This run uses the IHP SG13G2 PDK with a modified .lib file. The gates' delay, capacitance and power values were changed, so the results differ from those of the original IHP SG13G2. The other PDK files (.lef, .gds, wire RC) are unchanged.

$ cat config.mk
export PLATFORM = ihp-sg13g2
export DESIGN_NAME = cpu_program_loader
export DESIGN_NICKNAME = d
export VERILOG_FILES = /design/src/rtl/cpu_program_loader.sv
export SDC_FILE = /design/constraint.sdc
export NUM_CORES = 1
export LEC_CHECK = 0
export BUFFER_PORTS_ARGS = -buffer_cell sg13g2_buf_4
export CAP_MARGIN = 20
export CORE_MARGIN = 24
export CORE_UTILIZATION = 45
export CTS_CLUSTER_SIZE = 5
export DETAILED_ROUTE_END_ITERATION = 10
export LIB_FILES = /design/modified/sg13g2_stdcell_typ_1p20V_25C.lib
export PLACE_DENSITY_LB_ADDON = 0.12
export SYNTH_ARGS = -nofsm -noshare
export SYNTH_HDL_FRONTEND = slang
export SYNTH_SLANG_ARGS = --single-unit
$ cat constraint.sdc
create_clock -name clk -period 4.9 [get_ports clk]
set_clock_uncertainty 0.05 [all_clocks]
set_input_delay 0.245 -clock clk [delete_from_list [all_inputs] [get_ports clk]]
set_output_delay 0.245 -clock clk [all_outputs]
set_load 0.005 [all_outputs]
$ cat src/rtl/cpu_program_loader.sv
// cpu_program_loader
// Host-side programming sequencer for the 8-bit CPU load-mode handshake.
// A host fills a 16-byte image. On start, the sequencer raises
// cpu_programming and hands the image out one byte at a time on cpu_ui_in.
// The CPU paces the transfer with cpu_ready and ends it with cpu_done_load.
// The CPU is then released to run. Halt, completion and protocol errors
// are reported on the status outputs.
//
// Ports
//   clk, rst_n        : clock (rising edge), async active-low reset
//   img_we/addr/data  : host image write port, ignored while busy
//   start             : load request, honoured in IDLE, HALTED and ERROR
//   cpu_ready         : CPU asks for a byte (high) / has taken it (low)
//   cpu_done_load     : CPU has finished loading
//   cpu_halt          : CPU has halted
//   cpu_programming   : load-mode request to the CPU
//   cpu_ui_in         : program byte presented to the CPU
//   busy/running/halted/error : sequencer status
//   byte_count        : bytes handed over in the current or last load
module cpu_program_loader #(
    parameter int RAM_BYTES = 16,
    parameter int TIMEOUT   = 255
) (
    input  logic       clk,
    input  logic       rst_n,
    input  logic       img_we,
    input  logic [3:0] img_addr,
    input  logic [7:0] img_data,
    input  logic       start,
    input  logic       cpu_ready,
    input  logic       cpu_done_load,
    input  logic       cpu_halt,
    output logic       cpu_programming,
    output logic [7:0] cpu_ui_in,
    output logic       busy,
    output logic       running,
    output logic       halted,
    output logic       error,
    output logic [4:0] byte_count
);

    typedef enum logic [2:0] {
        ST_IDLE       = 3'd0,
        ST_WAIT_READY = 3'd1,
        ST_PRESENT    = 3'd2,
        ST_WAIT_DONE  = 3'd3,
        ST_RUN        = 3'd4,
        ST_HALTED     = 3'd5,
        ST_ERROR      = 3'd6
    } state_t;

    localparam logic [4:0] LAST_COUNT = 5'(RAM_BYTES);
    // Timeout fires on the cycle whose increment would reach TIMEOUT, so the
    // error lands exactly TIMEOUT cycles after entering a wait state.
    localparam logic [7:0] TMO_LAST   = 8'(TIMEOUT - 1);

    state_t     state_r;
    state_t     state_s;
    logic [3:0] ptr_r;
    logic [7:0] tmo_cnt_r;
    logic [7:0] image_r [RAM_BYTES];
    logic       tmo_hit_s;
    logic       ptr_inc_s;
    logic       load_clr_s;
    logic       waiting_s;
    logic       waiting_next_s;

    assign tmo_hit_s      = (tmo_cnt_r == TMO_LAST);
    assign waiting_s      = (state_r == ST_WAIT_READY) || (state_r == ST_PRESENT) ||
                            (state_r == ST_WAIT_DONE);
    assign waiting_next_s = (state_s == ST_WAIT_READY) || (state_s == ST_PRESENT) ||
                            (state_s == ST_WAIT_DONE);

    // Byte mux toward the CPU; the bus idles at zero outside load mode.
    assign cpu_ui_in = cpu_programming ? image_r[ptr_r] : 8'h00;

    // Next-state logic: protocol errors win over timeout, timeout over progress.
    always_comb begin
        state_s    = state_r;
        ptr_inc_s  = 1'b0;
        load_clr_s = 1'b0;
        case (state_r)
            ST_IDLE, ST_HALTED, ST_ERROR: begin
                if (start) begin
                    state_s    = ST_WAIT_READY;
                    load_clr_s = 1'b1;
                end else begin
                    state_s = state_r;
                end
            end
            ST_WAIT_READY: begin
                if (cpu_done_load) begin
                    state_s = ST_ERROR;
                end else if (tmo_hit_s) begin
                    state_s = ST_ERROR;
                end else if (cpu_ready) begin
                    state_s = ST_PRESENT;
                end else begin
                    state_s = state_r;
                end
            end
            ST_PRESENT: begin
                if (tmo_hit_s) begin
                    state_s = ST_ERROR;
                end else if (!cpu_ready) begin
                    ptr_inc_s = 1'b1;
                    if ((byte_count + 5'd1) == LAST_COUNT) begin
                        state_s = ST_WAIT_DONE;
                    end else begin
                        state_s = ST_WAIT_READY;
                    end
                end else begin
                    state_s = state_r;
                end
            end
            ST_WAIT_DONE: begin
                if (cpu_ready) begin
                    state_s = ST_ERROR;
                end else if (tmo_hit_s) begin
                    state_s = ST_ERROR;
                end else if (cpu_done_load) begin
                    state_s = ST_RUN;
                end else begin
                    state_s = state_r;
                end
            end
            ST_RUN: begin
                if (cpu_halt) begin
                    state_s = ST_HALTED;
                end else begin
                    state_s = state_r;
                end
            end
            default: begin
                state_s = ST_IDLE;
            end
        endcase
    end

    // State, pointer, counters and registered status outputs.
    always_ff @(posedge clk or negedge rst_n) begin
        if (!rst_n) begin
            state_r         <= ST_IDLE;
            ptr_r           <= 4'd0;
            byte_count      <= 5'd0;
            tmo_cnt_r       <= 8'd0;
            cpu_programming <= 1'b0;
            busy            <= 1'b0;
            running         <= 1'b0;
            halted          <= 1'b0;
            error           <= 1'b0;
        end else begin
            state_r <= state_s;
            if (load_clr_s) begin
                ptr_r      <= 4'd0;
                byte_count <= 5'd0;
            end else if (ptr_inc_s) begin
                ptr_r      <= ptr_r + 4'd1;
                byte_count <= byte_count + 5'd1;
            end else begin
                ptr_r      <= ptr_r;
                byte_count <= byte_count;
            end
            if ((state_s != state_r) || !waiting_s) begin
                tmo_cnt_r <= 8'd0;
            end else begin
                tmo_cnt_r <= tmo_cnt_r + 8'd1;
            end
            cpu_programming <= waiting_next_s;
            busy            <= waiting_next_s;
            running         <= (state_s == ST_RUN);
            halted          <= (state_s == ST_HALTED);
            error           <= (state_s == ST_ERROR);
        end
    end

    // Host image store; writes are locked out while a transfer is in flight.
    always_ff @(posedge clk or negedge rst_n) begin
        if (!rst_n) begin
            for (int i = 0; i < RAM_BYTES; i++) begin
                image_r[i] <= 8'h00;
            end
        end else if (img_we && !busy) begin
            image_r[img_addr] <= img_data;
        end else begin
            image_r <= image_r;
        end
    end

endmodule

$ cat ihp-sg13g2_excerpts/config.mk
# Excerpt of ihp-sg13g2/config.mk
# The design's config.mk overrides what is set with ?=.
export DONT_USE_CELLS += \
sg13g2_lgcp_1 \
sg13g2_sighold \
sg13g2_slgcp_1 \
sg13g2_dfrbp_2
export IO_PLACER_V ?= Metal2
export IO_PLACER_H ?= Metal3
export MIN_ROUTING_LAYER    ?= Metal2
export MAX_ROUTING_LAYER    ?= Metal5
$ cat ihp-sg13g2_excerpts/tech.lef
# Excerpt of ihp-sg13g2/lef/sg13g2_tech.lef
LAYER Metal2
  TYPE ROUTING ;
  DIRECTION VERTICAL ;
  PITCH 0.48 ;
  WIDTH 0.20 ;
END Metal2
LAYER Metal3
  TYPE ROUTING ;
  DIRECTION HORIZONTAL ;
  PITCH 0.42 ;
  WIDTH 0.20 ;
END Metal3
LAYER Metal4
  TYPE ROUTING ;
  DIRECTION VERTICAL ;
  PITCH 0.48 ;
  WIDTH 0.20 ;
END Metal4
LAYER Metal5
  TYPE ROUTING ;
  DIRECTION HORIZONTAL ;
  PITCH 0.42 ;
  WIDTH 0.20 ;
END Metal5
# Excerpt of ihp-sg13g2/lef/sg13g2_stdcell.lef
SITE CoreSite
  CLASS CORE ;
  SIZE 0.48 BY 3.78 ;
END CoreSite
$ cat ihp-sg13g2_excerpts/setRC.tcl
# Excerpt of ihp-sg13g2/setRC.tcl
# Resistance in kohm and capacitance in pF, per um of wire. Final timing uses extracted values instead.
set_layer_rc -layer Metal2 -resistance 2.53519E-03 -capacitance 1.69121E-04
set_layer_rc -layer Metal3 -resistance 1.54329E-03 -capacitance 1.82832E-04
set_layer_rc -layer Metal4 -resistance 6.31424E-04 -capacitance 1.66454E-04
set_layer_rc -layer Metal5 -resistance 6.84051E-04 -capacitance 8.57431E-05
set_wire_rc -signal -resistance 2.07259E-03 -capacitance 1.73072E-04
set_wire_rc -clock -resistance 2.48603E-03 -capacitance 1.44812E-04
$ cat ihp-sg13g2_excerpts/modified/cells.lib
/* Modified .lib (not the original IHP SG13G2 values) */
/* An excerpt, not the whole library; the values are the modified ones that the flow read. It holds,
   for a selection of cell families, the type with the most total area after synthesis (run 1). It
   also covers part of the worst setup path after layout (run 1). Delay tables are given for some
   arcs of that path, cut to the rows and columns near its slews and loads. Of an arc's conditions,
   only those that set its delay on the path are kept. The other tables are samples, cut to their
   first index points. Everything else is left out. */
/* /design/modified/sg13g2_stdcell_typ_1p20V_25C.lib (modified) */
library (sg13g2_stdcell_typ_1p20V_25C) {
  delay_model : table_lookup;
  capacitive_load_unit (1,pf);
  leakage_power_unit : "1pW";
  time_unit : "1ns";
  voltage_unit : "1V";
  input_threshold_pct_fall : 50;
  input_threshold_pct_rise : 50;
  nom_voltage : 1.2;
  output_threshold_pct_fall : 50;
  output_threshold_pct_rise : 50;
  slew_lower_threshold_pct_fall : 20;
  slew_lower_threshold_pct_rise : 20;
  slew_upper_threshold_pct_fall : 80;
  slew_upper_threshold_pct_rise : 80;
  power_lut_template (POWER_7x7ds1) {
    variable_1 : input_transition_time;
    variable_2 : total_output_net_capacitance;
  }
  lu_table_template (TIMING_DELAY_7x7ds1) {
    variable_1 : input_net_transition;
    variable_2 : total_output_net_capacitance;
  }
  power_lut_template (passive_POWER_7x1ds1) {
    variable_1 : input_transition_time;
  }
  cell (sg13g2_a21oi_1) {
    area : 9.072;
    cell_leakage_power : 138.517;
    pin (Y) {
      direction : "output";
      function : "!((A1*A2)+B1)";
      timing () {
        related_pin : "A1";
        timing_sense : negative_unate;
        timing_type : combinational;
        cell_rise (TIMING_DELAY_7x7ds1) {
          index_1 ("0.0186, 0.0966, 0.174");
          index_2 ("0.001, 0.0234, 0.039");
          values ( \
            "0.0745872, 0.284138, 0.42729", \
            "0.11551, 0.335748, 0.479574", \
            "0.137911, 0.379139, 0.524795" \
          );
        }
      }
    }
    pin (A1) {
      direction : "input";
      capacitance : 0.0029235;
    }
    pin (A2) {
      direction : "input";
      capacitance : 0.00295801;
    }
    pin (B1) {
      direction : "input";
      capacitance : 0.00279194;
    }
  }
  cell (sg13g2_and2_1) {
    area : 9.072;
    cell_leakage_power : 138.986;
    pin (X) {
      direction : "output";
      function : "(A*B)";
      timing () {
        related_pin : "B";
        timing_sense : positive_unate;
        timing_type : combinational;
        cell_fall (TIMING_DELAY_7x7ds1) {
          index_1 ("0.0966, 0.174");
          index_2 ("0.001, 0.0234, 0.039");
          values ( \
            "0.115865, 0.18447, 0.226355", \
            "0.143826, 0.214035, 0.256062" \
          );
        }
      }
    }
    pin (A) {
      direction : "input";
      capacitance : 0.00274596;
    }
    pin (B) {
      direction : "input";
      capacitance : 0.00273901;
    }
  }
  cell (sg13g2_buf_1) {
    area : 7.2576;
    cell_leakage_power : 118.039;
    pin (X) {
      direction : "output";
      function : "A";
      timing () {
        related_pin : "A";
        timing_sense : positive_unate;
        timing_type : combinational;
        cell_rise (TIMING_DELAY_7x7ds1) {
          index_1 ("0.0186, 0.0966, 0.174, 0.3294");
          index_2 ("0.039, 0.0648, 0.108");
          values ( \
            "0.157302, 0.228511, 0.347459", \
            "0.190946, 0.262043, 0.381174", \
            "0.2122, 0.283416, 0.402387", \
            "0.243724, 0.314619, 0.433451" \
          );
        }
      }
      internal_power () {
        related_pin : "A";
        rise_power (POWER_7x7ds1) {
          index_1 ("0.0186, 0.0966, 0.174");
          index_2 ("0.001, 0.0234, 0.039");
          values ( \
            "0.00525727, 0.00563447, 0.00562478", \
            "0.00500761, 0.00531678, 0.00538744", \
            "0.00504256, 0.00526936, 0.00527729" \
          );
        }
      }
    }
    pin (A) {
      direction : "input";
      capacitance : 0.00190125;
    }
  }
  cell (sg13g2_buf_4) {
    area : 14.5152;
    pin (X) {
      direction : "output";
      function : "A";
      timing () {
        related_pin : "A";
        timing_sense : positive_unate;
        timing_type : combinational;
        cell_fall (TIMING_DELAY_7x7ds1) {
          index_1 ("0.0186, 0.0966, 0.174");
          index_2 ("0.001, 0.0936");
          values ( \
            "0.0618202, 0.12538", \
            "0.0988466, 0.163404", \
            "0.12328, 0.189903" \
          );
        }
      }
    }
    pin (A) {
      direction : "input";
      capacitance : 0.00310981;
    }
  }
  cell (sg13g2_dfrbpq_1) {
    area : 48.9888;
    cell_leakage_power : 398.202;
    pin (Q) {
      direction : "output";
      function : "IQ";
      timing () {
        related_pin : "CLK";
        timing_sense : non_unate;
        timing_type : rising_edge;
        cell_rise (TIMING_DELAY_7x7ds1) {
          index_1 ("0.0186, 0.0966");
          index_2 ("0.0648, 0.108");
          values ( \
            "0.616238, 0.835", \
            "0.685602, 0.904509" \
          );
        }
      }
    }
    pin (CLK) {
      direction : "input";
      capacitance : 0.00227114;
      internal_power () {
        rise_power (passive_POWER_7x1ds1) {
          index_1 ("0.0186, 0.0966");
          values ( \
            "0.00905838, 0.00874161" \
          );
        }
      }
    }
    pin (D) {
      direction : "input";
      capacitance : 0.00116409;
    }
    pin (RESET_B) {
      direction : "input";
      capacitance : 0.00417106;
    }
    ff (IQ,IQN) {
      clear : "RESET_B'";
      clocked_on : "CLK";
      next_state : "D";
    }
  }
  cell (sg13g2_inv_1) {
    area : 5.4432;
    cell_leakage_power : 43.4722;
    pin (Y) {
      direction : "output";
      function : "!(A)";
      timing () {
        related_pin : "A";
        timing_sense : negative_unate;
        timing_type : combinational;
        cell_rise (TIMING_DELAY_7x7ds1) {
          index_1 ("0.0186, 0.0966, 0.174");
          index_2 ("0.001, 0.0234, 0.039");
          values ( \
            "0.0269398, 0.111215, 0.167859", \
            "0.0521818, 0.166866, 0.225768", \
            "0.0647917, 0.210949, 0.27672" \
          );
        }
      }
    }
    pin (A) {
      direction : "input";
      capacitance : 0.00309685;
    }
  }
  cell (sg13g2_mux2_1) {
    area : 18.144;
    cell_leakage_power : 184.754;
    pin (X) {
      direction : "output";
      function : "(!S*A0)+(S*A1)";
      internal_power () {
        related_pin : "S";
        rise_power (POWER_7x7ds1) {
          index_1 ("0.0186, 0.0966, 0.174");
          index_2 ("0.001, 0.0234");
          values ( \
            "0.00689835, 0.0071876", \
            "0.00682893, 0.00710351", \
            "0.00680521, 0.00702599" \
          );
        }
      }
    }
    pin (A0) {
      direction : "input";
      capacitance : 0.00280836;
    }
    pin (A1) {
      direction : "input";
      capacitance : 0.00291346;
    }
    pin (S) {
      direction : "input";
      capacitance : 0.00510081;
    }
  }
  cell (sg13g2_mux4_1) {
    area : 38.1024;
    pin (X) {
      direction : "output";
      function : "(A0*(!S0*!S1))+(A1*(S0*!S1))+(A2*(!S0*S1))+(A3*(S0*S1))";
      timing () {
        related_pin : "A2";
        timing_sense : positive_unate;
        timing_type : combinational;
        cell_fall (TIMING_DELAY_7x7ds1) {
          index_1 ("0.0186, 0.0966, 0.174");
          index_2 ("0.001, 0.0234, 0.039");
          values ( \
            "0.319382, 0.471754, 0.546174", \
            "0.379439, 0.531831, 0.607082", \
            "0.427018, 0.579794, 0.655261" \
          );
        }
      }
      timing () {
        related_pin : "S0";
        timing_sense : negative_unate;
        timing_type : combinational;
        when : "(A2 * !A3 * S1)";
        cell_fall (TIMING_DELAY_7x7ds1) {
          index_1 ("0.174, 0.3294, 0.6408");
          index_2 ("0.001, 0.0234, 0.039");
          values ( \
            "0.488208, 0.639952, 0.714956", \
            "0.558074, 0.709459, 0.784159", \
            "0.662454, 0.814343, 0.888794" \
          );
        }
      }
    }
    pin (A0) {
      direction : "input";
      capacitance : 0.00281022;
    }
    pin (A1) {
      direction : "input";
      capacitance : 0.00278734;
    }
    pin (A2) {
      direction : "input";
      capacitance : 0.00280886;
    }
    pin (A3) {
      direction : "input";
      capacitance : 0.00287124;
    }
    pin (S0) {
      direction : "input";
      capacitance : 0.00833127;
    }
    pin (S1) {
      direction : "input";
      capacitance : 0.00506823;
    }
  }
  cell (sg13g2_nand2_1) {
    area : 7.2576;
    cell_leakage_power : 95.0574;
    pin (Y) {
      direction : "output";
      function : "!(A*B)";
      timing () {
        related_pin : "A";
        timing_sense : negative_unate;
        timing_type : combinational;
        cell_rise (TIMING_DELAY_7x7ds1) {
          index_1 ("0.0186, 0.0966, 0.174");
          index_2 ("0.001, 0.0234, 0.039");
          values ( \
            "0.0313508, 0.119867, 0.179532", \
            "0.0603137, 0.178728, 0.240522", \
            "0.0747674, 0.225365, 0.294539" \
          );
        }
      }
    }
    pin (A) {
      direction : "input";
      capacitance : 0.00230874;
    }
    pin (B) {
      direction : "input";
      capacitance : 0.0023825;
    }
  }
  cell (sg13g2_nor2_1) {
    area : 7.2576;
    cell_leakage_power : 77.9481;
    pin (Y) {
      direction : "output";
      function : "!(A+B)";
      timing () {
        related_pin : "A";
        timing_sense : negative_unate;
        timing_type : combinational;
        cell_rise (TIMING_DELAY_7x7ds1) {
          index_1 ("0.0186, 0.0966, 0.174");
          index_2 ("0.001, 0.0234, 0.039");
          values ( \
            "0.0545323, 0.224792, 0.341505", \
            "0.0852938, 0.265252, 0.382357", \
            "0.102008, 0.300555, 0.419154" \
          );
        }
      }
    }
    pin (A) {
      direction : "input";
      capacitance : 0.00234132;
    }
    pin (B) {
      direction : "input";
      capacitance : 0.00224768;
    }
  }
  cell (sg13g2_o21ai_1) {
    area : 9.072;
    cell_leakage_power : 86.1152;
    pin (Y) {
      direction : "output";
      function : "!((A1+A2)*B1)";
      timing () {
        related_pin : "A1";
        timing_sense : negative_unate;
        timing_type : combinational;
        cell_rise (TIMING_DELAY_7x7ds1) {
          index_1 ("0.0186, 0.0966, 0.174");
          index_2 ("0.001, 0.0234");
          values ( \
            "0.102267, 0.342149", \
            "0.145883, 0.391729", \
            "0.174243, 0.43416" \
          );
        }
      }
    }
    pin (A1) {
      direction : "input";
      capacitance : 0.00293325;
    }
    pin (A2) {
      direction : "input";
      capacitance : 0.00290632;
    }
    pin (B1) {
      direction : "input";
      capacitance : 0.00279238;
    }
  }
  cell (sg13g2_or3_1) {
    area : 12.7008;
    cell_leakage_power : 153.623;
    pin (X) {
      direction : "output";
      function : "(A+B+C)";
      timing () {
        related_pin : "A";
        timing_sense : positive_unate;
        timing_type : combinational;
        cell_rise (TIMING_DELAY_7x7ds1) {
          index_1 ("0.0186, 0.0966");
          index_2 ("0.001, 0.0234");
          values ( \
            "0.0942523, 0.193008", \
            "0.153945, 0.253276" \
          );
        }
      }
    }
    pin (A) {
      direction : "input";
      capacitance : 0.00199756;
    }
    pin (B) {
      direction : "input";
      capacitance : 0.00194628;
    }
    pin (C) {
      direction : "input";
      capacitance : 0.00185037;
    }
  }
  cell (sg13g2_xor2_1) {
    area : 14.5152;
    cell_leakage_power : 238.414;
    pin (X) {
      direction : "output";
      function : "(A^B)";
      timing () {
        related_pin : "A";
        timing_sense : non_unate;
        timing_type : combinational;
        cell_rise (TIMING_DELAY_7x7ds1) {
          index_1 ("0.0186, 0.0966, 0.174");
          index_2 ("0.001, 0.0234, 0.039");
          values ( \
            "0.087502, 0.284094, 0.418739", \
            "0.130136, 0.333413, 0.468496", \
            "0.156226, 0.374929, 0.511143" \
          );
        }
      }
    }
    pin (A) {
      direction : "input";
      capacitance : 0.00453876;
    }
    pin (B) {
      direction : "input";
      capacitance : 0.00405713;
    }
  }
}
Results with the modified .lib:
# == Word-level counts from Yosys, hierarchy flattened ==
# Cells that the tools add are included.
# op_classes
n_addsub,3
order_cmp,3
eq_ne,15
muxes,29
n_bitwise,2
n_reduce_logical,12
# op_table
cell,n
128-bit bitwise mux,1
8-bit two-way mux,5
8-bit binary-select mux with 4-bit select,1
8-bit demux with 4-bit select,1
3-bit two-way mux,10
3-bit equality test (second input constant),6
3-bit case mux with 5 select lines,1
3-bit by 2-bit equality test with 1-bit output (second input constant),4
5-bit greater-or-equal comparator (second input constant),2
5-bit two-way mux,2
4-bit inverter with 5-bit output,2
8-bit by 1-bit adder with 8-bit output (second input constant),1
8-bit equality test (second input constant),1
4-bit two-way mux,2
3-bit by 1-bit equality test with 1-bit output (second input constant),2
5-bit by 1-bit adder with 5-bit output (second input constant),1
5-bit equality test (second input constant),1
1-bit logical OR,5
5-bit by 1-bit less-than comparator with 1-bit output (second input constant),1
1-bit two-way mux,5
4-bit by 1-bit adder with 4-bit output (second input constant),1
3-bit logical NOT,1
3-bit != test,1
3-bit OR reduction,1
other kinds (4),6
# totals
register_bits,152

# == Longest topological paths before layout ==
# Gate-level depths: netlist (run 1).
# logic_depth
depth_word,9
depth_mapped,8
ltp_nobuf,5

# == Least setup slack after synthesis (run 1) ==
# Ideal clock, no wire load.
# synth_path
kind,register -> output
from,reg ptr_r[2]
to,out cpu_ui_in[2]
arrival_ns,1.482
required_ns,4.605
slack_ns,3.123
stages_incl_launch_ff,6
cell_sequence,dfrbpq_1 -> buf_1 -> buf_4 -> mux4_1 -> mux4_1 -> and2_1
# synth_via
elab_chain_len,5
# synth_lines
item,line,rtl
"start, declared",59,logic [3:0] ptr_r;
"start signal, assigned",158,ptr_r <= ptr_r + 4'd1;
"start signal, assigned",161,ptr_r <= ptr_r;
4-bit inverter with 5-bit output (implied by the code),75,assign cpu_ui_in = cpu_programming ? image_r[ptr_r] : 8'h00;
8-bit binary-select mux with 4-bit select,75,
8-bit two-way mux (implied by the code) (2 in series),75,
8-bit two-way mux,75,
"end, declared",34,"output logic [7:0] cpu_ui_in,"
# Every way passes these cells. The select of a mux whose other input is x is not followed.

# == Worst setup path in the final report (run 1) ==
# layout_path
from,reg ptr_r[2]
to,out cpu_ui_in[7]
# Same word-level chain as after synthesis.

# == Use of the excerpt's cells after synthesis (run 1) ==
# synth_cells_by_type
cell,n,area_um2
dfrbpq_1,152,7446.3
mux2_1,137,2485.7
mux4_1,34,1295.5
buf_1,33,239.5
xor2_1,11,159.7
nor2_1,19,137.9
and2_1,14,127.0
buf_4,8,116.1
nand2_1,14,101.6
a21oi_1,8,72.6
o21ai_1,8,72.6
or3_1,4,50.8
inv_1,1,5.4
other types (20),93,1015.9
total,536,13326.6

# == Cell delays on the worst setup path of the routed design (run 1) ==
# With extracted wires. A load is pins plus wire; the timer also models wire resistance, so a delay can differ from the table's value at that load.
# layout_path_start
kind,register -> output
launch_clock_arrival_ns,0.3396
# layout_path_arcs
cell,pins,edge_in_out,input_wire_delay_ns,input_transition_ns,load_cap_pF,cell_delay_ns,out_arrival_ns
dfrbpq_1,CLK->Q,rise->rise,0.0000,0.0256,0.0804,0.6995,1.0391
buf_2,A->X,rise->rise,0.0013,0.6005,0.0774,0.3181,1.3585
buf_1,A->X,rise->rise,0.0015,0.1654,0.0863,0.3390,1.6991
mux4_1,S0->X,rise->fall,0.0019,0.3504,0.0048,0.5911,2.2920
mux4_1,A2->X,fall->fall,0.0000,0.0928,0.0098,0.4362,2.7283
and2_1,B->X,fall->fall,0.0002,0.1149,0.0036,0.1304,2.8589
buf_4,A->X,fall->fall,0.0000,0.0346,0.0081,0.0743,2.9332
# layout_path_end
arrival_ns,2.9333
required_ns,4.6050
slack_ns,1.6717

Results with the modified .lib:
==> results.yml, run 1 <==
run:
  max-cap-violations: 0
synth:
  synth_cell_type_count: 33
  synth_area_mm2: 0.0133
  synthSimpleGateAreaFrac_pct: 7.69
  synth_flop_cell: "dfrbpq_1"
  synth_compound_area_share_pct: 2.14
  ys_seq_area_share_pct: 55.9
  syn_nets: 555
  ys_seq_elements: 152
  synth_comb_area_leader: "multiplexers"
  syn_area_per_cell_um2: 24.9
  synthMuxAreaShare_pct: 28.4
  yosys_warnings: 1
  syn_inst: 536
  synth_xor_area_share_pct: 1.52
clock_tree:
  insertion_delay_ps: 340
  htreeDepth: 5
  clk_path_buf_depth: 3
  cts_resized: 0
  cts_buffers: 49
  clkTransAtPathRegs_ps: 30
  tritoncts: "built"
  clock-root-buffer: "buf_8"
  cts_sinks: 152
  postCtsSetupRepairBufs: 0
  cts_hold_buf: 0
drt:
  wl_metal3_mm: 11.7
  wl_metal2_mm: 12.4
  metal4_length_um: 343
  route.detailed.drc: 0
  viasPerCell: 7.10
  postRouteAntennaNets: 0
  num_vias: 4478
  avgRoutedWirePerCell_um: 38.6
  first_pass_iters: 4
  routed_wl_mm: 24.4
  drt_iter0_markers: 170
global_routing:
  grt_remaining_overflow: 0
  antenna_found_initial: 0
  grt_max_degree: 17
  grt_use_total_pct: 7.01
  grt_pass1_wl_mm: 37.9
  grt_pass1_vias: 5034
cells_and_area:
  fill_cells: 1445
  multi_input_area_mm2: 0.00529
  seq_area_mm2: 0.00745
  final_util_pct: 53.5
  areaGrowthSynthToFinish_pct: 14.8
  drive_gt1_share_pct: 15.5
  fin_nets: 644
  antennaDiodeCount: 0
worst_setup_path:
  required_ps: 4610
  path_class: "flop to output port"
  r2r-end: "image_r[12]$_DFFE_PN0P_"
  reg2reg_depth: 6
  cp.arrival_ps: 2930
  start_kind: "flop"
  crit_path_end_kind: "output port"
  reg2reg_setup_slack_ps: 1970
  startpoint: "ptr_r[2]$_DFFE_PN0P_"
  critPathCapture: "cpu_ui_in[7]"
  reg2reg_from: "busy$_DFF_PN0_"
  path_max_fanout: 8
floorplanning:
  taps: 0
  design.die.area_mm2: 0.0484
  initial_core_util_pct: 46.6
  fp.dieH_um: 220
  io_pins: 37
  die_w_um: 220
  rows: 44
  fp.coreArea_mm2: 0.0286
placed_design:
  place.port_buffers: 36
  routabilityCongestion: 0.497
  dpl.hpwl_mm: 17.2
sta:
  setup_violations: 0
  setup-tns-final_ps: 0
  rsz0062_at_grt: "false"
  worstMarginPinSlew_ps: 1110
  fmax_mhz: 310
  drv_slew: 0
  relSlewSlack_pct: 55.5
  finalCritPeriodShare_pct: 65.9
  finalHoldViolCount: 0
  period_needed_ps: 3230
  drv_fanout: 1
status:
  failed_checks: "fanout limit"
  status: "finished with violations"
power:
  ir_drop_mv: 2.48
  leakage_nw: 840
  power_density_mw_per_mm2: 266
hold_path:
  hold_class: "primary input to flop"
## power breakdown
group          internal (mW)  switching [mW]  total, mW
Combinational          0.387           0.274      0.661
Sequential              1.93           0.186       2.12
Clock                  0.916           0.371       1.29
## state kept, by name (all words and copies together) (netlist names)
name,count
running,1
busy,1
error,1
byte_count,5
image_r,128
state_r,3
tmo_cnt_r,8
halted,1
ptr_r,4
## worst min path at each step
stage | cells past startpoint | startpoint | end
6_report | 2 | img_data[7] | image_r[111]$_DFFE_PN0P_
3_5_place_dp | 1 | tmo_cnt_r[0]$_DFF_PN0_ | tmo_cnt_r[0]$_DFF_PN0_
4_1_cts | 2 | img_data[7] | image_r[111]$_DFFE_PN0P_
3_3_place_gp | 1 | tmo_cnt_r[0]$_DFF_PN0_ | tmo_cnt_r[0]$_DFF_PN0_
5_1_grt | 2 | img_data[7] | image_r[111]$_DFFE_PN0P_
2_1_floorplan | 0 | rst_n | busy$_DFF_PN0_
## through the flow
step                instances  power, mW  hold WS, ps  setup slack [ps]  instance area, um^2
floorplan                 536       2.55          373              3120                13300
global placement          574       2.78          474              2040                13700
detailed placement        574       2.79          487              1970                13700
CTS                       631       4.09          150              1620                15300
global route              631       4.25          153              1490                15300
finish                    631       4.07          183              1670                15300
## synthesized netlist by cell type (3+ instances only)
master | instances | share of area [%]
nand4_1 | 7 | 0.57
a22oi_1 | 4 | 0.33
nor2b_1 | 10 | 0.68
nand2b_1 | 8 | 0.54
nor2_1 | 19 | 1.0
a21oi_1 | 8 | 0.54
buf_1 | 33 | 1.8
mux2_1 | 137 | 19
nor3_1 | 9 | 0.61
a21o_1 | 3 | 0.29
buf_8 | 3 | 0.53
a221oi_1 | 3 | 0.33
and2_1 | 14 | 0.95
xor2_1 | 11 | 1.2
nand2_1 | 14 | 0.76
buf_2 | 17 | 1.2
xnor2_1 | 3 | 0.33
and3_1 | 3 | 0.29
or3_1 | 4 | 0.38
o21ai_1 | 8 | 0.54
mux4_1 | 34 | 9.7
nand3_1 | 8 | 0.54
nand3b_1 | 5 | 0.48
nor4_1 | 3 | 0.25
buf_4 | 8 | 0.87
dfrbpq_1 | 152 | 56
## area by class of cell
class                           instances  share of cell area [%]
Sequential cell                       152                    48.7
Multi-Input combinational cell        322                    34.6
Clock buffer                           57                    10.3
Timing Repair Buffer                   99                    6.41
Inverter                                1                  0.0356
## placed cells by master (no fill, tap or decap)
master | Yosys | layout
nor2_2 | 1 | 1
mux2_1 | 137 | 137
nand2_1 | 14 | 14
buf_2 | 17 | 9
xor2_1 | 11 | 11
a21oi_2 | 1 | 1
nor4_1 | 3 | 3
xnor2_1 | 3 | 3
buf_8 | 3 | 33
and2_1 | 14 | 14
buf_1 | 33 | 62
and3_1 | 3 | 3
nand2b_2 | 1 | 1
buf_4 | 8 | 36
and4_2 | 1 | 1
a22oi_1 | 4 | 4
mux4_1 | 34 | 34
a21o_1 | 3 | 3
dfrbpq_1 | 152 | 152
nand3b_1 | 5 | 5
inv_1 | 1 | 1
nand3_1 | 8 | 8
nor2b_1 | 10 | 10
a21oi_1 | 8 | 8
buf_16 | 0 | 16
or3_1 | 4 | 4
nand4_1 | 7 | 7
or2_1 | 1 | 1
a221oi_1 | 3 | 3
nor2_1 | 19 | 19
o21ai_1 | 8 | 8
nand2b_1 | 8 | 8
and4_1 | 2 | 2
nor3_1 | 9 | 9
## critical path: stages (launching register included)
cell	delay, ps
dfrbpq_1	700
buf_2	320
buf_1	340
mux4_1	590
mux4_1	440
and2_1	130
buf_4	70
## routing by layer
metal	part of all wire, %	GRT usage [%]
Metal3	48	12.0
Metal4	1.4	0.0546
Metal5	0	0
Metal2	51	16.4
## logic make-up after synthesis
kind of cell | Yosys count
and+or+nand+nor | 110
AOI/OAI and AO/OA | 27
DFF | 152
buffers and inverters | 62
muxes | 171
xor gates and xnor gates | 14
No activity file was read; power rests on OpenSTA's default activity.
==> run 2, diff against run 1 <==
ABC_AREA = 1   (was unset)
clock period = 2.8 ns   (was 4.9 ns; I/O delays follow)
Results with the modified .lib:
==> run 2 against run 1 <==
Net effect:
- the run still ends with fanout limit unresolved
- die area grew 2.2%
- synthesized cell count grew 67%
- flip-flop and latch count did not move
- largest power group unchanged
==> results.yml, run 2 <==
power:
  ir_drop_mv: 6.11
  leakage_nw: 842
  power_density_mw_per_mm2: 456
drt:
  route.detailed.drc: 0
  wl_metal3_mm: 13.1
  first_pass_iters: 4
  num_vias: 6549
  drt_iter0_markers: 298
  metal4_length_um: 750
  routed_wl_mm: 28.8
  wl_metal2_mm: 15.0
  postRouteAntennaNets: 0
  viasPerCell: 6.30
  avgRoutedWirePerCell_um: 27.7
clock_tree:
  clock-root-buffer: "buf_8"
  postCtsSetupRepairBufs: 0
  htreeDepth: 5
  insertion_delay_ps: 340
  tritoncts: "built"
  clk_path_buf_depth: 3
  cts_sinks: 152
  clkTransAtPathRegs_ps: 20
  cts_buffers: 49
placed_design:
  place.port_buffers: 36
  pre_cts_ws_ps: 651
  routabilityCongestion: 0.469
  dpl.hpwl_mm: 21.8
sta:
  rsz0062_at_grt: "false"
  worstMarginPinSlew_ps: 520
  finalHoldViolCount: 0
  setup-tns-final_ps: 0
  setup_violations: 0
  drv_fanout: 1
  period_needed_ps: 2480
  hold_ws_ps: 22.0
  finalCritPeriodShare_pct: 88.6
  relSlewSlack_pct: 79.3
  setup_ws_ps: 319
  fmax_mhz: 403
  drv_slew: 0
global_routing:
  grt-busiest-layer: "Metal2"
  grt_use_total_pct: 7.99
  grt_util_metal4_pct: 0.0538
  grt_use_metal3_pct: 13.1
  use_metal2_pct: 19.5
  grt_pass1_wl_mm: 45.2
  grt_remaining_overflow: 0
  grt_max_degree: 17
  antenna_found_initial: 0
  grt_pass1_vias: 6748
synth:
  synth_area_mm2: 0.0137
  syn_inst: 896
  yosys.area.top_type: "dfrbpq_1"
  yosys-top-cells-area: "dfrbpq_1 54%, o21ai_1 9.6%, nand2_1 6.2%"
  ys_seq_elements: 152
  syn_area_per_cell_um2: 15.3
  yosysMostFrequentCell: "dfrbpq_1"
  yosys_warnings: 1
  synth_flop_cell: "dfrbpq_1"
  post-synth-top-area-fraction_pct: 54.3
  synth_cell_type_count: 24
  synthTopCellsByCount: "152 x dfrbpq_1, 145 x o21ai_1, 117 x nand2_1"
  syn_nets: 915
  ys_seq_area_share_pct: 54.3
floorplanning:
  rows: 45
  fp.coreArea_mm2: 0.0296
  die_w_um: 223
  io_pins: 37
  initial_core_util_pct: 46.2
  fp.dieH_um: 223
  design.die.area_mm2: 0.0495
  taps: 0
hold_path:
  whs_endpoint: "image_r[118]$_DFFE_PN0P_"
  hold_class: "primary input to flop"
  holdPathStages: 3
  min_from: "img_data[6]"
cells_and_area:
  antennaDiodeCount: 0
  fill_cells: 1647
  fin_nets: 1052
  areaGrowthSynthToFinish_pct: 18.1
  mostFrequentLayoutCell: "dfrbpq_1"
  largest_reg_flops: 128
  drive_gt1_share_pct: 12.7
  seq_area_mm2: 0.00745
  top_register: "image_r"
  reg.largest.list: "image_r (128), tmo_cnt_r (8), byte_count (5)"
  final_util_pct: 54.6
  multi_input_area_mm2: 0.00532
  final_cell_mix: "152 x dfrbpq_1, 145 x o21ai_1, 117 x nand2_1"
worst_setup_path:
  crit_family: "buffers and inverters"
  reg2reg_setup_slack_ps: 600
  path_buf_inv: 5
  crit_path_end_kind: "output port"
  r2r-end: "image_r[54]$_DFFE_PN0P_"
  critPathSlowestCell: "dfrbpq_1"
  start_kind: "flop"
  startpoint: "ptr_r[2]$_DFFE_PN0P_"
  cpPeakStageDelay_ps: 430
  path_class: "flop to output port"
  reg2reg_depth: 7
  path_max_fanout: 8
  cp.arrival_ps: 2290
  cp.depth: 11
  reg2reg_from: "busy$_DFF_PN0_"
  crit_path_frequent_cell: "buf_1"
  required_ps: 2610
  cp_cell_sequence: "inv_2, buf_1, buf_1, buf_1, o21ai_1, a21oi_1, nor3_1, nor3_1, nor2_1, nor2_1, buf_4"
status:
  failed_checks: "fanout limit"
  status: "finished with violations"
run:
  max-cap-violations: 0
-- run 2: worst max-delay path by stage --
stage | to | slack, ps
final | cpu_ui_in[4] | 320
after global routing | cpu_ui_in[4] | 10
after CTS | cpu_ui_in[6] | 280
after detailed placement | image_r[79]$_DFFE_PN0P_ | 650
after global placement | image_r[76]$_DFFE_PN0P_ | 700
after floorplan | tmo_cnt_r[0]$_DFF_PN0_ | 1200
-- run 2: report_power, final --
| part | internal (mW) | switching (mW) |
|---|---|---|
| clock | 1.60 | 0.675 |
| combinational | 0.514 | 0.864 |
| sequential | 3.44 | 0.280 |
| total | 5.55 | 1.82 |
-- run 2: area by class of cell --
cell class / count / area share [%]
Timing Repair Buffer: 149 / 8.69
Multi-Input combinational cell: 604 / 32.9
Clock buffer: 57 / 9.74
Sequential cell: 152 / 46.0
Inverter: 77 / 2.66
-- run 2: logic make-up (layout without fill, tap and decap cells) --
logic type      count (synthesis)  count (layout)  synth area share [%]
simple gates                  363             363                  22.6
xor+xnor                        7               7                 0.741
flops                         152             152                  54.3
compound gates                234             234                  15.5
buf+inv                       140             283                  6.82
-- run 2: layer usage --
| layer | vias to the layer above | part of all wire, % |
|---|---|---|
| Metal3 | 108 | 45 |
| Metal2 | 3092 | 52 |
| Metal5 | - | 0 |
| Metal1 | 3349 | - |
| Metal4 | 0 | 2.6 |
-- run 2: repair_timing --
item / in CTS / in global routing
endpoints found under the hold margin: 14 / 0
resized for setup: 0 / 0
hold buffers: 7 / 0
-- run 2: worst min-delay path, stage by stage --
cell and delay (ps):
buf_4 80, nand2_1 60, o21ai_1 60
-- run 2: per-stage QoR --
stage	total power, mW	std cells	cell area (um^2)
2_1_floorplan	4.51	896	13700
6_report	7.37	1039	16200
4_1_cts	7.39	1039	16200
5_1_grt	7.77	1039	16200
3_3_place_gp	5.05	975	14500
3_5_place_dp	5.10	975	14500
==> run 3, diff against run 2 <==
--- a/config.mk
+++ b/config.mk
@@ -7,7 +7,7 @@
 export LEC_CHECK = 0
 export ABC_AREA = 1
+export ABC_CLOCK_PERIOD_IN_PS = 2800
 export BUFFER_PORTS_ARGS = -buffer_cell sg13g2_buf_4
 export CAP_MARGIN = 20
-export CORE_MARGIN = 24
 export CORE_UTILIZATION = 45
 export CTS_CLUSTER_SIZE = 5
==> constraint.sdc (replaced) <==
create_clock -name clk -period 2.8 [get_ports clk]
set_clock_uncertainty 0.05 [all_clocks]
set_input_delay 0.56 -clock clk [delete_from_list [all_inputs] [get_ports clk]]
set_output_delay 0.56 -clock clk [all_outputs]
set_load 0.005 [all_outputs]
Results with the modified .lib:
==> run 3 against run 2 <==
Net effect:
- setup slack worse by 140 ps
- count of clock-buffer cells in the layout did not move
- fmax fell by 5.5%
- highest routed layer is now Metal5
- critical endpoint is now cpu_ui_in[0]
- the run still ends with fanout limit unresolved
- die area is 11% lower
- critical path type unchanged
- register-to-register slack better by 30 ps
- cell count unchanged
- design area is 0.11% higher
- flip-flop and latch count stayed put
- via count increased by 0.43%
==> results.yml, run 3 (synthesis gave the netlist of run 2 again) <==
status:
  status: "finished with violations"
  failed_checks: "fanout limit"
worst_setup_path:
  crit_path_end_kind: "output port"
  cp.arrival_ps: 2010
  path_max_fanout: 8
  required_ps: 2190
  cp_cell_sequence: "buf_1, buf_1, buf_1, nand2b_1, nand3_1, a21oi_1, nor4_1, nor3_2, buf_4"
  start_kind: "flop"
  crit_path_frequent_cell: "buf_1"
  path_class: "flop to output port"
  critPathSlowestCell: "dfrbpq_1"
  cpPeakStageDelay_ps: 340
sta:
  period_needed_ps: 2620
  finalHoldViolCount: 0
  fmax_mhz: 381
  rsz0062_at_grt: "true"
  drv_slew: 0
  setup_ws_ps: 175
  setup_violations: 0
  drv_fanout: 1
  finalCritPeriodShare_pct: 93.7
  relSlewSlack_pct: 79.7
  worstMarginPinSlew_ps: 510
cells_and_area:
  post_layout_nonfiller_instances: 1039
  reg.largest.list: "image_r (128), tmo_cnt_r (8), byte_count (5)"
  antennaDiodeCount: 0
  fill_cells: 1688
  drive_gt1_share_pct: 14.7
  design_area_mm2: 0.0162
  mostFrequentLayoutCell: "dfrbpq_1"
  final_cell_mix: "152 x dfrbpq_1, 145 x o21ai_1, 116 x nand2_1"
  fin_nets: 1052
  top_register: "image_r"
  largest_reg_flops: 128
  areaGrowthSynthToFinish_pct: 18.2
placed_design:
  place_inst: 981
  routabilityCongestion: 0.464
  pre_cts_ws_ps: 408
  place.port_buffers: 36
  dpl_cell_area_mm2: 0.0145
  dpl.hpwl_mm: 22.3
clock_tree:
  cts_buffers: 49
  tritoncts: "built"
  clock-root-buffer: "buf_8"
  cts_hold_buf: 0
  clk_path_buf_depth: 3
  htreeDepth: 5
  cts_sinks: 152
  clkTransAtPathRegs_ps: 20
  insertion_delay_ps: 340
power:
  p_clk_share_pct: 30.7
  ir_drop_mv: 7.50
  p_sw_mw: 1.82
  power_density_mw_per_mm2: 455
  p_sw_share_pct: 24.6
  internal_power_mw: 5.56
  sequentialPowerShare_pct: 50.3
  leakage_nw: 832
  p_comb_share_pct: 19.0
global_routing:
  grt_pass1_vias: 6685
  grt_max_degree: 17
  grt_pass1_wl_mm: 45.1
  grt_use_total_pct: 8.89
  grt_remaining_overflow: 0
  antenna_found_initial: 0
run:
  max-cap-violations: 0
floorplanning:
  design.die.area_mm2: 0.0439
  fp.dieH_um: 210
  rows: 45
  die_w_um: 210
  initial_core_util_pct: 46.2
  taps: 0
  io_pins: 37
  fp.coreArea_mm2: 0.0296
drt:
  viasPerCell: 6.33
  wl_metal3_mm: 13.4
  postRouteAntennaNets: 0
  drt_iter0_markers: 358
  routed_wl_mm: 29.2
  avgRoutedWirePerCell_um: 28.1
  wl_metal2_mm: 15.0
  metal4_length_um: 776
  first_pass_iters: 4
  route.detailed.drc: 0
  num_vias: 6577
hold_path:
  hold_class: "primary input to flop"
run 3: changes by cell type in the layout (fill, tap and decap cells not counted), sizes merged:
cell         change
dlygate4sd3      -7
buf              +7
run 3: layout make-up:
type	count	area, um^2	share of cell area (%)
Clock buffer	57	1580	9.73
Inverter	77	432	2.67
Multi-Input combinational cell	604	5370	33.2
Sequential cell	152	7450	46.0
Timing Repair Buffer	149	1380	8.49
run 3: path summary, 6_finish.rpt:
check | from | endpoint | slack [ps] | cells past startpoint
worst max-delay path | ptr_r[2]$_DFFE_PN0P_ | cpu_ui_in[0] | 180 | 9
worst min-delay path | img_data[5] | image_r[101]$_DFFE_PN0P_ | 420 | 3
worst max register to register | busy$_DFF_PN0_ | image_r[110]$_DFFE_PN0P_ | 630 | 4
worst min register to register | image_r[42]$_DFFE_PN0P_ | image_r[42]$_DFFE_PN0P_ | 460 | 2
max in group asynchronous | rst_n | image_r[124]$_DFFE_PN0P_ | 1300 | 5
min in group asynchronous | rst_n | error$_DFF_PN0_ | 470 | 1
run 3: critical path, delay by kind of cell, from the launching register on:
family	cells	cell delay, ps
buffers and inverters	4	660
AO/OA/AOI/OAI	1	140
flip-flops	1	340
AND/OR/NAND/NOR	4	530
run 3: repair_timing:
item / CTS / global route
setup buffers: 0 / 1
endpoints found under the setup margin: 0 / 8
endpoints found under the hold margin: 0 / 0
gates resized for setup: 0 / 18
run 3: stage by stage:
| stage | utilization [%] | power [mW] | hold slack [ps] | TNS [ps] |
|---|---|---|---|---|
| floorplan | - | 4.51 | 423 | 0 |
| global placement | 49.1 | 5.06 | 444 | 0 |
| detailed placement | 49.1 | 5.11 | 451 | 0 |
| CTS | 54.4 | 7.38 | 388 | 0 |
| global route | 54.7 | 7.77 | 388 | -13.0 |
| finish | 54.7 | 7.38 | 416 | 0 |
run 3: power groups by stage:
stage / sequential, mW / clock (mW) / combinational [mW]
global placement: 3.72 / 0 / 1.34
CTS: 3.72 / 2.28 / 1.39
finish: 3.71 / 2.27 / 1.40
global route: 3.78 / 2.38 / 1.61
floorplan: 3.62 / 0 / 0.887
detailed placement: 3.73 / 0 / 1.38
run 3: per-layer routing:
| metal | vias to the layer above | GRT usage [%] | share of wire [%] |
|---|---|---|---|
| Metal5 | - | 0 | 0.058 |
| Metal4 | 2 | 0.130 | 2.7 |
| Metal1 | 3349 | - | - |
| Metal3 | 125 | 14.5 | 46 |
| Metal2 | 3101 | 21.7 | 51 |
